`src/rtl/spk_in_dispatch_pkg.sv`:
```
// Shared node definitions: flit type field width, type codes and flit classification.
package spk_in_dispatch_pkg;

  localparam int unsigned NODE_FTW = 3;

  localparam logic [NODE_FTW-1:0] FT_SPIKE  = 3'b000;
  localparam logic [NODE_FTW-1:0] FT_CFG_LO = 3'b001;
  localparam logic [NODE_FTW-1:0] FT_CFG_HI = 3'b110;
  localparam logic [NODE_FTW-1:0] FT_RSVD   = 3'b111;

  typedef enum logic [1:0] {
    KIND_SPIKE = 2'd0,
    KIND_CFG   = 2'd1,
    KIND_RSVD  = 2'd2
  } flit_kind_e;

  function automatic flit_kind_e classify(input logic [NODE_FTW-1:0] ftype);
    flit_kind_e kind;
    kind = KIND_RSVD;
    if (ftype == FT_SPIKE) begin
      kind = KIND_SPIKE;
    end else if (ftype >= FT_CFG_LO && ftype <= FT_CFG_HI) begin
      kind = KIND_CFG;
    end
    return kind;
  endfunction

endpackage

```
`src/rtl/spk_in_fifo.sv`:
```
// Power-of-two FIFO with wrap-bit pointers; push on full is legal only with a same-cycle pop.
module spk_in_fifo #(
  parameter int unsigned W     = 8,
  parameter int unsigned DEPTH = 4
) (
  input  logic         clk,
  input  logic         rst_n,
  input  logic         push,
  input  logic [W-1:0] wdata,
  input  logic         pop,
  output logic [W-1:0] rdata,
  output logic         full,
  output logic         empty
);

  localparam int unsigned AW = $clog2(DEPTH);

  logic [W-1:0] mem [DEPTH];
  logic [AW:0]  wptr;
  logic [AW:0]  rptr;

  always_ff @(posedge clk) begin
    if (push) begin
      mem[wptr[AW-1:0]] <= wdata;
    end
  end

  always_ff @(posedge clk or negedge rst_n) begin
    if (!rst_n) begin
      wptr <= '0;
      rptr <= '0;
    end else begin
      if (push) wptr <= wptr + (AW+1)'(1);
      if (pop)  rptr <= rptr + (AW+1)'(1);
    end
  end

  // Same index with differing wrap bits means every slot is occupied.
  assign rdata = mem[rptr[AW-1:0]];
  assign empty = (wptr == rptr);
  assign full  = (wptr[AW] != rptr[AW]) && (wptr[AW-1:0] == rptr[AW-1:0]);

endmodule

```
`src/rtl/spk_in_dispatch.sv`:
```
// Router ingress: spikes to a 2-entry skid buffer toward the axon, config flits to a
// credit-gated FIFO toward the config controller, reserved flits dropped and counted.
module spk_in_dispatch
  import spk_in_dispatch_pkg::*;
#(
  parameter int unsigned FW         = 59,
  parameter int unsigned FTW        = NODE_FTW,
  parameter int unsigned CFG_DEPTH  = 4,
  parameter int unsigned CREDIT_NUM = 4
) (
  input  logic          clk,
  input  logic          rst_n,
  input  logic          in_vld,
  input  logic [FW-1:0] in_flit,
  output logic          in_rdy,
  output logic          spk_in_config_we,
  output logic [FW-1:0] spk_in_config_wdata,
  input  logic          config_spk_in_credit,
  output logic          spk_axon_vld,
  output logic [FW-1:0] spk_axon_data,
  input  logic          axon_spk_rdy,
  output logic [7:0]    drop_cnt,
  output logic          credit_err
);

  localparam int unsigned CW = $clog2(CREDIT_NUM + 1);

  flit_kind_e    kind;
  logic          spk_push;
  logic          spk_pop;
  logic          skid_vld;
  logic [FW-1:0] skid_data;
  logic          cfg_push;
  logic          cfg_pop;
  logic          cfg_full;
  logic          cfg_empty;
  logic [FW-1:0] cfg_head;
  logic          rsvd_acc;
  logic [CW-1:0] credit_cnt;

  // Ready is per flit type; a full buffer still accepts when it is draining this cycle.
  always_comb begin
    kind     = classify(NODE_FTW'(in_flit[FW-1 -: FTW]));
    spk_pop  = spk_axon_vld && axon_spk_rdy;
    cfg_pop  = !cfg_empty && (credit_cnt != '0);
    in_rdy   = 1'b1;
    case (kind)
      KIND_SPIKE: in_rdy = !skid_vld || spk_pop;
      KIND_CFG:   in_rdy = !cfg_full || cfg_pop;
      default:    in_rdy = 1'b1;
    endcase
    spk_push = in_vld && in_rdy && (kind == KIND_SPIKE);
    cfg_push = in_vld && in_rdy && (kind == KIND_CFG);
    rsvd_acc = in_vld && in_rdy && (kind == KIND_RSVD);
  end

  // Spike skid buffer: output register is the head, skid register the second entry.
  always_ff @(posedge clk or negedge rst_n) begin
    if (!rst_n) begin
      spk_axon_vld  <= 1'b0;
      spk_axon_data <= '0;
      skid_vld      <= 1'b0;
      skid_data     <= '0;
    end else if (spk_pop) begin
      if (skid_vld) begin
        spk_axon_data <= skid_data;
        skid_vld      <= spk_push;
        if (spk_push) skid_data <= in_flit;
      end else begin
        spk_axon_vld <= spk_push;
        if (spk_push) spk_axon_data <= in_flit;
      end
    end else if (spk_push) begin
      if (spk_axon_vld) begin
        skid_vld  <= 1'b1;
        skid_data <= in_flit;
      end else begin
        spk_axon_vld  <= 1'b1;
        spk_axon_data <= in_flit;
      end
    end
  end

  spk_in_fifo #(
    .W     (FW),
    .DEPTH (CFG_DEPTH)
  ) u_cfg_fifo (
    .clk   (clk),
    .rst_n (rst_n),
    .push  (cfg_push),
    .wdata (in_flit),
    .pop   (cfg_pop),
    .rdata (cfg_head),
    .full  (cfg_full),
    .empty (cfg_empty)
  );

  // Config strobe; wdata only moves on a pop so it holds while we is low.
  always_ff @(posedge clk or negedge rst_n) begin
    if (!rst_n) begin
      spk_in_config_we    <= 1'b0;
      spk_in_config_wdata <= '0;
    end else begin
      spk_in_config_we <= cfg_pop;
      if (cfg_pop) spk_in_config_wdata <= cfg_head;
    end
  end

  always_ff @(posedge clk or negedge rst_n) begin
    if (!rst_n) begin
      credit_cnt <= CW'(CREDIT_NUM);
      credit_err <= 1'b0;
    end else begin
      case ({cfg_pop, config_spk_in_credit})
        2'b10: credit_cnt <= credit_cnt - CW'(1);
        2'b01: begin
          if (credit_cnt == CW'(CREDIT_NUM)) credit_err <= 1'b1;
          else                               credit_cnt <= credit_cnt + CW'(1);
        end
        default: credit_cnt <= credit_cnt;
      endcase
    end
  end

  always_ff @(posedge clk or negedge rst_n) begin
    if (!rst_n) begin
      drop_cnt <= '0;
    end else if (rsvd_acc && (drop_cnt != 8'hFF)) begin
      drop_cnt <= drop_cnt + 8'd1;
    end
  end

endmodule

```
`config.mk`:
```
export PLATFORM = ihp-sg13g2
export DESIGN_NAME = spk_in_dispatch
export DESIGN_NICKNAME = d
export VERILOG_FILES = /design/src/rtl/spk_in_dispatch_pkg.sv /design/src/rtl/spk_in_fifo.sv /design/src/rtl/spk_in_dispatch.sv
export SDC_FILE = /design/constraint.sdc
export NUM_CORES = 1
export LEC_CHECK = 0
export BUFFER_PORTS_ARGS = -buffer_cell sg13g2_buf_1
export CAP_MARGIN = 25
export CORE_MARGIN = 18
export CORE_UTILIZATION = 63
export DETAILED_ROUTE_END_ITERATION = 8
export MAX_ROUTING_LAYER = Metal4
export PLACE_DENSITY = 0.88
export SETUP_SLACK_MARGIN = 0.2
export SKIP_LAST_GASP = 1
export SLEW_MARGIN = 20
export SYNTH_ARGS = -nofsm -noshare
export SYNTH_HDL_FRONTEND = slang
export SYNTH_HIERARCHICAL = 1
export SYNTH_SLANG_ARGS = --single-unit
```
`constraint.sdc`:
```
create_clock -name clk -period 5.6 [get_ports clk]
set_input_delay 0.56 -clock clk [delete_from_list [all_inputs] [get_ports clk]]
set_output_delay 0.56 -clock clk [all_outputs]
set_load 0.005 [all_outputs]
```
==> results of run 1 <==
==> placed cells by master, fill, tap and decap left out, types with 3 or more instances in the layout <==
cell type,n
sg13g2_mux2_1,466
sg13g2_dfrbpq_1,434
sg13g2_buf_1,314
sg13g2_tiehi,236
sg13g2_mux4_1,59
sg13g2_buf_16,57
sg13g2_nand2_1,16
sg13g2_o21ai_1,12
sg13g2_inv_1,10
sg13g2_xnor2_1,9
sg13g2_buf_8,9
sg13g2_nor2_1,8
sg13g2_a21oi_1,8
sg13g2_a21o_1,5
sg13g2_nand3_1,5
sg13g2_and2_1,5
sg13g2_nand2b_1,4
sg13g2_nor2b_1,4
sg13g2_nand3b_1,3
sg13g2_nor3_1,3
sg13g2_and4_1,3
sg13g2_xor2_1,3
==> cell families after synthesis <==
kind of cell,Yosys count,synth area share [%]
xor+xnor,12,0.5080
simple gates,59,1.582
compound gates,27,0.7776
other cells,1,0.02117
flops,434,62.01
buf+inv,87,3.889
mux,525,31.22
==> cell usage after synthesis, drive strengths merged <==
cell,n,share of area (%)
mux2,466,25
dfrbpq,434,62
buf,77,3.7
mux4,59,6.6
nand2,17,0.37
o21ai,12,0.32
inv,10,0.16
nor2,10,0.23
xnor2,9,0.38
a21oi,8,0.21
a21o,5,0.19
and2,5,0.13
nand3,5,0.13
nand2b,4,0.11
nor2b,4,0.11
nor3,4,0.13
and4,3,0.13
nand3b,3,0.11
xor2,3,0.13
a22oi,2,0.063
and3,2,0.074
nand4,1,0.032
nor4,1,0.032
tiehi,1,0.021
==> path summary, 6_finish.rpt <==
check,startpoint,to,cells past startpoint
worst max-delay path,u_cfg_fifo/rptr[0],u_cfg_fifo/mem[2][35],10
worst min-delay path,skid_data[57],skid_data[57],1
worst max register to register,u_cfg_fifo/rptr[0],u_cfg_fifo/mem[2][35],10
worst min register to register,skid_data[57],skid_data[57],1
max in group asynchronous,rst_n,spk_axon_data[39],6
min in group asynchronous,rst_n,spk_axon_data[18],2
==> layer usage <==
layer	track usage (%)	part of all wire (%)	vias up
Metal1	-	-	5432
Metal2	25.88	56	4933
Metal3	15.98	43	82
Metal4	0.05344	0.95	0
Metal5	-	0	-
==> stage by stage <==
stage	cell area (sq um)	setup slack [ns]
after floorplan	35990	3.820
after global placement	36990	2.842
after detailed placement	36990	2.819
after CTS	39790	2.853
after global routing	39790	2.633
final	39790	2.888
==> cell type report <==
type | count | area (sq um)
Inverter | 10 | 54.43
Tie cell | 236 | 1713
Fill cell | 1933 | 13890
Multi-Input combinational cell | 623 | 11690
Sequential cell | 434 | 21260
Clock buffer | 66 | 2798
Timing Repair Buffer | 314 | 2279
==> sequential cells by signal (all words and copies together), names as in the netlist <==
register,flops
credit_cnt,3
spk_in_config_wdata,59
spk_axon_data,59
u_cfg_fifo/mem,236
credit_err,1
skid_data,59
skid_vld,1
spk_axon_vld,1
spk_in_config_we,1
u_cfg_fifo/rptr,3
drop_cnt,8
u_cfg_fifo/wptr,3
==> power groups by stage <==
stage / clock [uW] / sequential (uW) / combinational, uW
2_1_floorplan: 0 / 6480 / 2220
3_3_place_gp: 0 / 6630 / 2700
3_5_place_dp: 0 / 6680 / 2780
4_1_cts: 2450 / 6660 / 2820
5_1_grt: 2550 / 6750 / 3010
6_report: 2440 / 6650 / 2790
==> impl_metrics.tcl, run 1 <==
set metrics [dict create \
    run_status "completed" \
    synth_warnings 4 \
    critical_path_class "reg2reg" \
    report.final.setup_viol 0 \
    max_freq_mhz 368.8 \
    hold_viol 0 \
    seq_area_frac_synth_pct 62.01 \
    placedCellCount 1617 \
    dr.first_iter.drc_count 443 \
    die_h_um 269.3 \
    netlist_area_sq_um 34290 \
    metal3WireLength_um 24710 \
    io_buffers 193 \
    timing.critical_path.mode_cell "sg13g2_buf_1" \
    final_util_pct 74.13 \
    power_uw 11880 \
    initial_utilization_pct 63.88 \
    boundaryPins 194 \
    combinationalPowerShare_pct 23.5 \
    critical_path_required_ns 5.81 \
    num_vias 10447 \
    total_of_cells_resized_after_clock_tree_synthesis 0 \
    critical_path.max_fanout 8 \
    cts_max_level 3 \
    global_placer_s_final_weighted_congestion 0.6461 \
    p_sw_share_pct 20.27 \
    cts_hold_buf 0 \
    maxCapViolCount 0 \
    pins_over_their_fanout_limit 0 \
    final_layout_size_suffix_gt1_share_pct 4.159 \
    cts_tree "built" \
    cts_setup_buffers 0 \
    static-leakage-power_uw 1.201 \
    fin_tns_setup_ns 0 \
    endpoint_kind "flip-flop" \
    die_w_um 269.3 \
    area_growth_pct 16.05 \
    floorplan.die_area_sq_um 72520 \
    grt_antenna_before_repair 0 \
    detail_route.wirelength.metal2_um 31670 \
    cts_inserted_buffers 64 \
    netSwitchingPower_uw 2407 \
    min_period_ns 2.712 \
    design.core.area_sq_um 53680 \
    grt_max_degree 9 \
    slowest_stage "sg13g2_dfrbpq_1" \
    grt_pass1_wl_um 88440 \
    tightest_slew_ns 0.5210 \
    worst_clock_skew_ns 0.007509 \
    antenna_violating_nets_post_route 0 \
    hold-worst-slack_ns 0.2758 \
    cell_at_the_root_of_the_clock_tree "sg13g2_buf_8" \
    drcViolationCount 0 \
    via_per_inst 6.207 \
    synth_cell_type_count 31 \
    power.share.clock_pct 20.5 \
    timing.critical_path.arrival_ns 2.92 \
    worst-path-buf-inv 4 \
    antenna_cells 0 \
    design.final.nets 1747 \
    first_global_vias 11856 \
    synth.ff_latch_count 434 \
    crit_path_max_incr_delay_ns 0.33 \
    crit_path_start_kind "flip-flop" \
    power.density_cell_area_nw_per_um2 298.5 \
    vdd_drop_max_v 0.007644 \
    cts.clk_slew.worst_paths_ns 0.03 \
    tap-cell-count 0 \
    detailedRoute.firstPassIterationCount 4 \
    grt.overflow.total 0 \
    synthCells 1145 \
    grt_usage_pct 14.14 \
    internal_power_uw 9468 \
    seqPwrFrac_pct 56.0 \
    finalNonFillerCells 1683 \
    timing.final.crit_share_pct 48.42 \
    worst_path_dominant_cell_family "buffers and inverters" \
    clock_latency_ns 0.33 \
    tritoncts_num_sinks 434 \
    wl_metal4_um 538 \
    syn_area_per_cell_sq_um 29.95 \
    dp_hpwl_um 42830 \
    slew_viol_final 0 \
    worstPathCellList "xnor2_1 -> and3_1 -> a21o_1 -> a21oi_1 -> nand3b_1 -> buf_1 -> buf_1 -> buf_1 -> buf_1 -> mux2_1" \
    hp-class "reg2reg" \
    detail_route.wirelength_um 56920 \
    cts.path.max_buffers 3 \
    r2r_setup_slack_ns 2.89 \
    std_cell_rows 61 \
    rsz0062_at_grt "no" \
    post_drt_wl_per_cell_um 33.82 \
    max_slew_margin_pct 79.22 \
]
No activity file was read; power rests on OpenSTA's default activity.
==> run 2, diff against run 1 <==
- ABC_AREA: not set -> 1
- CORE_UTILIZATION: 63 -> 53
- PLACE_DENSITY: 0.88 -> 0.78
- clock period: 5.6 -> 2.2 ns (I/O delays scaled with it)
==> impl_metrics.tcl, run 2 <==
set metrics [dict create \
    run_status "completed" \
    final_layout_size_suffix_gt1_share_pct 6.536 \
    antenna_cells 0 \
    timing.critical_path.arrival_ns 2.09 \
    timing.critical_path.mode_cell "sg13g2_nand2_1" \
    tritoncts_num_sinks 434 \
    static-leakage-power_uw 1.938 \
    netlist_area_sq_um 38090 \
    power_uw 29360 \
    grt_usage_pct 14.56 \
    crit_path_max_incr_delay_ns 0.21 \
    detail_route.wirelength.metal2_um 41060 \
    detailedRoute.firstPassIterationCount 5 \
    cts_tree "built" \
    design.core.area_sq_um 70870 \
    crit_path_start_kind "flip-flop" \
    antenna_violating_nets_post_route 0 \
    finalNonFillerCells 3014 \
    io_buffers 193 \
    cts_max_level 3 \
    cts.clk_slew.worst_paths_ns 0.03 \
    via_per_inst 5.556 \
    synth.largest_area_cell "sg13g2_dfrbpq_1" \
    report.final.setup_viol 0 \
    synth.ff_latch_count 434 \
    hold_viol 0 \
    worst_clock_skew_ns 0.01232 \
    boundaryPins 194 \
    timing.final.crit_share_pct 84.76 \
    synth.area.top_cells "sg13g2_dfrbpq_1 (56%), sg13g2_nand2_1 (18%), sg13g2_nand3_1 (3.2%), sg13g2_nor2b_1 (2.9%), sg13g2_o21ai_1 (2.9%)" \
    pins_over_their_fanout_limit 0 \
    placedCellCount 2937 \
    grt_max_degree 9 \
    grt.overflow.total 0 \
    first_global_vias 16970 \
    power.density_cell_area_nw_per_um2 667.4 \
    wl_metal4_um 2767 \
    rsz0062_at_grt "no" \
    synthCells 2404 \
    layout.cells.most_common "sg13g2_nand2_1" \
    most_frequent_cells_in_the_layout "sg13g2_nand2_1 (956), sg13g2_dfrbpq_1 (431), sg13g2_buf_1 (390), sg13g2_tiehi (236), sg13g2_inv_1 (192)" \
    maxUsedRoutingLayer "Metal4" \
    grt_antenna_before_repair 0 \
    slew_viol_final 0 \
    detail_route.wirelength_um 75130 \
    max_freq_mhz 536.3 \
    drcViolationCount 0 \
    cts_inserted_buffers 64 \
    ys_top_cells_by_count "sg13g2_nand2_1 (956), sg13g2_dfrbpq_1 (434), sg13g2_inv_1 (192), sg13g2_nand3_1 (135), sg13g2_nor2_1 (125)" \
    dr.first_iter.drc_count 940 \
    maxCapViolCount 0 \
    cts.path.max_buffers 3 \
    min_period_ns 1.865 \
    hp-class "in2reg" \
    clock_latency_ns 0.35 \
    die_h_um 304.1 \
    endpoint_kind "flip-flop" \
    synth_cell_type_count 27 \
    cell_at_the_root_of_the_clock_tree "sg13g2_buf_8" \
    post_drt_wl_per_cell_um 24.93 \
    dominantRegCellSynth "sg13g2_dfrbpq_1" \
    vdd_drop_max_v 0.04249 \
    die_w_um 304.1 \
    critical_path_required_ns 2.42 \
    grt_pass1_wl_um 117400 \
    syn_area_per_cell_sq_um 15.84 \
    design.final.nets 3078 \
    critical_path.max_fanout 8 \
    synth.top_cell.area_share_pct 55.82 \
    num_vias 16745 \
    initial_utilization_pct 53.75 \
    max_slew_margin_pct 83.81 \
    tightest_slew_ns 0.4060 \
    pre_cts_ws_ns -0.005421 \
    std_cell_rows 70 \
    area_growth_pct 15.51 \
    largest_register_ff_count 236 \
    tap-cell-count 0 \
    dp_hpwl_um 57740 \
    metal3WireLength_um 31310 \
    synth_warnings 4 \
    final_critical_path_setup_slack_ns 0.3353 \
    worstPathCellList "xnor2_1 -> nand2_1 -> nor2b_1 -> a21oi_2 -> nor2b_1 -> o21ai_1 -> nand3_1 -> nor2_2 -> inv_4 -> nor3_2 -> buf_2 -> buf_1 -> nand2_1 -> nand2_1" \
    critical_path_class "reg2reg" \
    seq_area_frac_synth_pct 55.82 \
    global_placer_s_final_weighted_congestion 0.6499 \
    post-synth-top-count-cell "sg13g2_nand2_1" \
    floorplan.die_area_sq_um 92460 \
    slowest_stage "sg13g2_dfrbpq_2" \
]
[run 2: routing by layer]
metal   GRT usage, %  vias to the layer above
Metal5             -                        -
Metal3         15.86                      400
Metal2         27.06                     7598
Metal4        0.4192                        0
Metal1             -                     8747
[run 2: what timing repair did]
item	4_1_cts	5_1_grt
setup buffers	3	8
gates resized for setup	5	44
pin swaps	2	4
setup endpoints to repair	217	219
hold buffers	0	0
[run 2: area by class of cell]
class | instances | area, sq um
fillers | 3604 | 26870
flip-flops and latches | 434 | 21270
multi-input cells | 1627 | 13650
repair buffers | 454 | 3478
clock buffers | 66 | 2798
tie cells | 236 | 1713
inverters | 197 | 1092
[run 2: metrics by stage]
| stage | util [%] | TNS [ns] | instance area [sq um] | hold WS, ns |
|---|---|---|---|---|
| 2_1_floorplan | - | 0 | 39800 | 0.2547 |
| 3_3_place_gp | 57.85 | 0 | 41000 | 0.2715 |
| 3_5_place_dp | 57.85 | -0.01132 | 41000 | 0.2738 |
| 4_1_cts | 61.86 | 0 | 43840 | 0.05368 |
| 5_1_grt | 62.08 | 0 | 44000 | 0.07233 |
| 6_report | 62.08 | 0 | 44000 | 0.08678 |
[run 2: worst max-delay path: cells and delay by family, from the launching register on]
family                 cells  cell delay (ns)
AO/OA/AOI/OAI              2             0.20
XOR/XNOR                   1             0.11
buffers and inverters      3             0.46
flip-flops                 1             0.21
AND/OR/NAND/NOR            8             0.76
[run 2: path summary, 6_finish.rpt]
kind                                        from                     end  slack (ns)  cells past startpoint
min in group asynchronous                  rst_n  spk_in_config_wdata[5]        0.37                      1
min reg2reg                u_cfg_fifo/mem[0][47]   u_cfg_fifo/mem[0][47]        0.28                      2
min                         config_spk_in_credit              credit_err        0.09                      3
max                           u_cfg_fifo/wptr[0]   u_cfg_fifo/mem[0][31]        0.34                     14
max reg2reg                   u_cfg_fifo/wptr[0]   u_cfg_fifo/mem[0][31]        0.34                     14
max in group asynchronous                  rst_n           skid_data[22]        1.23                      4
[run 2: where the power goes]
| group | switching (uW) | internal [uW] |
|---|---|---|
| clock network | 2230 | 4040 |
| registers | 995 | 14800 |
| logic | 3940 | 3340 |
[run 2: cells by family after synthesis]
family                    Yosys count  share of synthesized area (%)
buffers and inverters             342                          8.360
AOI/OAI and AO/OA                 182                          4.749
DFF                               434                          55.82
muxes                              60                          2.858
xor gates and xnor gates           13                         0.4954
and+or+nand+nor                  1372                          27.70
other                               1                        0.01905
==> run 3, diff against run 2 <==
- clock period: 2.2 -> 1.7 ns (I/O delays scaled with it)
==> impl_metrics.tcl, run 3 (synthesis results as in run 2) <==
set metrics [dict create \
    slew_viol_final 0 \
    power_uw 40600 \
    io_buffers 193 \
    rsz0062_at_grt "yes" \
    report.final.setup_viol 159 \
    maxCapViolCount 0 \
    num_vias 17384 \
    critical_path_class "reg2reg" \
    metal3WireLength_um 32350 \
    via_per_inst 5.617 \
    grt_antenna_before_repair 0 \
    largest_register_ff_count 236 \
    vdd_drop_max_v 0.02500 \
    design.final.nets 3159 \
    worst_clock_skew_ns 0.005501 \
    final_layout_size_suffix_gt1_share_pct 18.35 \
    run_status "complete, but fails checks" \
    max_freq_mhz 565.5 \
    grt_max_degree 9 \
    cts_tree "built" \
    endpoint_kind "flip-flop" \
    critical_path_required_ns 1.93 \
    r2r_setup_slack_ns -0.07 \
    detail_route.wirelength_um 80970 \
    cts_hold_buf 0 \
    floorplan.die_area_sq_um 92460 \
    pre_cts_ws_ns -0.1542 \
    wl_metal4_um 3770 \
    layout.cells.most_common "sg13g2_nand2_1" \
    dp_hpwl_um 58700 \
    design.core.area_sq_um 70870 \
    std_cell_rows 70 \
    post_drt_wl_per_cell_um 26.16 \
    crit_path_start_kind "flip-flop" \
    final_util_pct 68.08 \
    die_h_um 304.1 \
    tritoncts_num_sinks 434 \
    detailedRoute.firstPassIterationCount 5 \
    cts.path.max_buffers 3 \
    initial_utilization_pct 53.75 \
    pins_over_their_fanout_limit 0 \
    final_critical_path_setup_slack_ns -0.06835 \
    tap-cell-count 0 \
    first_global_vias 17274 \
    tightest_slew_ns 0.4145 \
    max_slew_margin_pct 83.47 \
    antenna_violating_nets_post_route 0 \
    die_w_um 304.1 \
    failed_checks "setup timing" \
    global_placer_s_final_weighted_congestion 0.6600 \
    detail_route.wirelength.metal2_um 44850 \
    grt_usage_pct 15.33 \
    cts_inserted_buffers 64 \
    grt.overflow.total 0 \
    area_growth_pct 26.68 \
    critical_path.max_fanout 8 \
    clock_latency_ns 0.35 \
    power.density_cell_area_nw_per_um2 841.5 \
    antenna_cells 0 \
    grt_pass1_wl_um 122600 \
    cts.clk_slew.worst_paths_ns 0.03 \
    most_frequent_cells_in_the_layout "sg13g2_nand2_1 (709), sg13g2_dfrbpq_1 (430), sg13g2_buf_1 (352), sg13g2_nand2_2 (270), sg13g2_tiehi (236)" \
    dr.first_iter.drc_count 1079 \
    hp-class "in2reg" \
    hold_viol 0 \
    cell_at_the_root_of_the_clock_tree "sg13g2_buf_8" \
    boundaryPins 194 \
    min_period_ns 1.768 \
    timing.final.crit_share_pct 104.0 \
    static-leakage-power_uw 1.811 \
    maxUsedRoutingLayer "Metal4" \
    timing.critical_path.arrival_ns 2.00 \
    drcViolationCount 0 \
    cts_max_level 3 \
]
run 3: path summary, 6_finish.rpt:
kind	to	cells after the start	start
hold / removal	credit_err	3	config_spk_in_credit
max in group asynchronous	skid_data[57]	4	rst_n
setup / recovery	u_cfg_fifo/mem[3][28]	17	u_cfg_fifo/wptr[0]
hold reg to reg	u_cfg_fifo/mem[1][47]	2	u_cfg_fifo/mem[1][47]
min in group asynchronous	spk_in_config_wdata[31]	2	rst_n
setup reg to reg	u_cfg_fifo/mem[3][28]	17	u_cfg_fifo/wptr[0]
run 3: what timing repair did:
item                       CTS  global route
pin swaps                   32            28
setup buffers               23            34
setup endpoints to repair  267           373
gates resized for setup    311           177
run 3: cell type report:
type | instances | area, sq um
inverters | 197 | 1107
clock buffers | 66 | 2798
multi-input cells | 1627 | 14560
tie cells | 236 | 1713
flip-flops and latches | 434 | 21270
repair buffers | 535 | 6802
fillers | 3215 | 22620
run 3: critical path, cell delays in order, from the launching register on:
cell             delay (ns)
sg13g2_dfrbpq_2        0.19
sg13g2_xnor2_1         0.14
sg13g2_nand2_2         0.07
sg13g2_nor2b_2         0.04
sg13g2_a21oi_2         0.08
sg13g2_nor2b_2         0.05
sg13g2_o21ai_1         0.11
sg13g2_nand3_1         0.11
sg13g2_nor2_2          0.15
sg13g2_buf_1           0.10
sg13g2_nand3_1         0.09
sg13g2_buf_2           0.12
sg13g2_buf_8           0.08
sg13g2_inv_8           0.03
sg13g2_buf_16          0.09
sg13g2_buf_16          0.08
sg13g2_nand2_2         0.06
sg13g2_nand2_2         0.05
run 3: power by group:
part,internal (uW),switching [uW]
combinational,6010,5870
clock,5220,2930
sequential,19200,1370
total,30400,10200
run 3: routing by layer:
layer	vias up	global-route usage [%]
Metal5	-	-
Metal4	0	0.2580
Metal3	533	16.26
Metal2	7912	29.23
Metal1	8939	-
run 3: metrics by stage:
stage | hold slack (ns) | setup TNS, ns | cell area [sq um] | instances
finish | 0.05533 | -3.797 | 48250 | 3095
floorplan | 0.2547 | 0 | 39840 | 2639
global placement | 0.2680 | -0.6373 | 41900 | 2971
detailed placement | 0.2777 | -13.90 | 41910 | 2972
CTS | 0.01366 | -2.560 | 47060 | 3061
global route | 0.03142 | -26.90 | 48250 | 3095
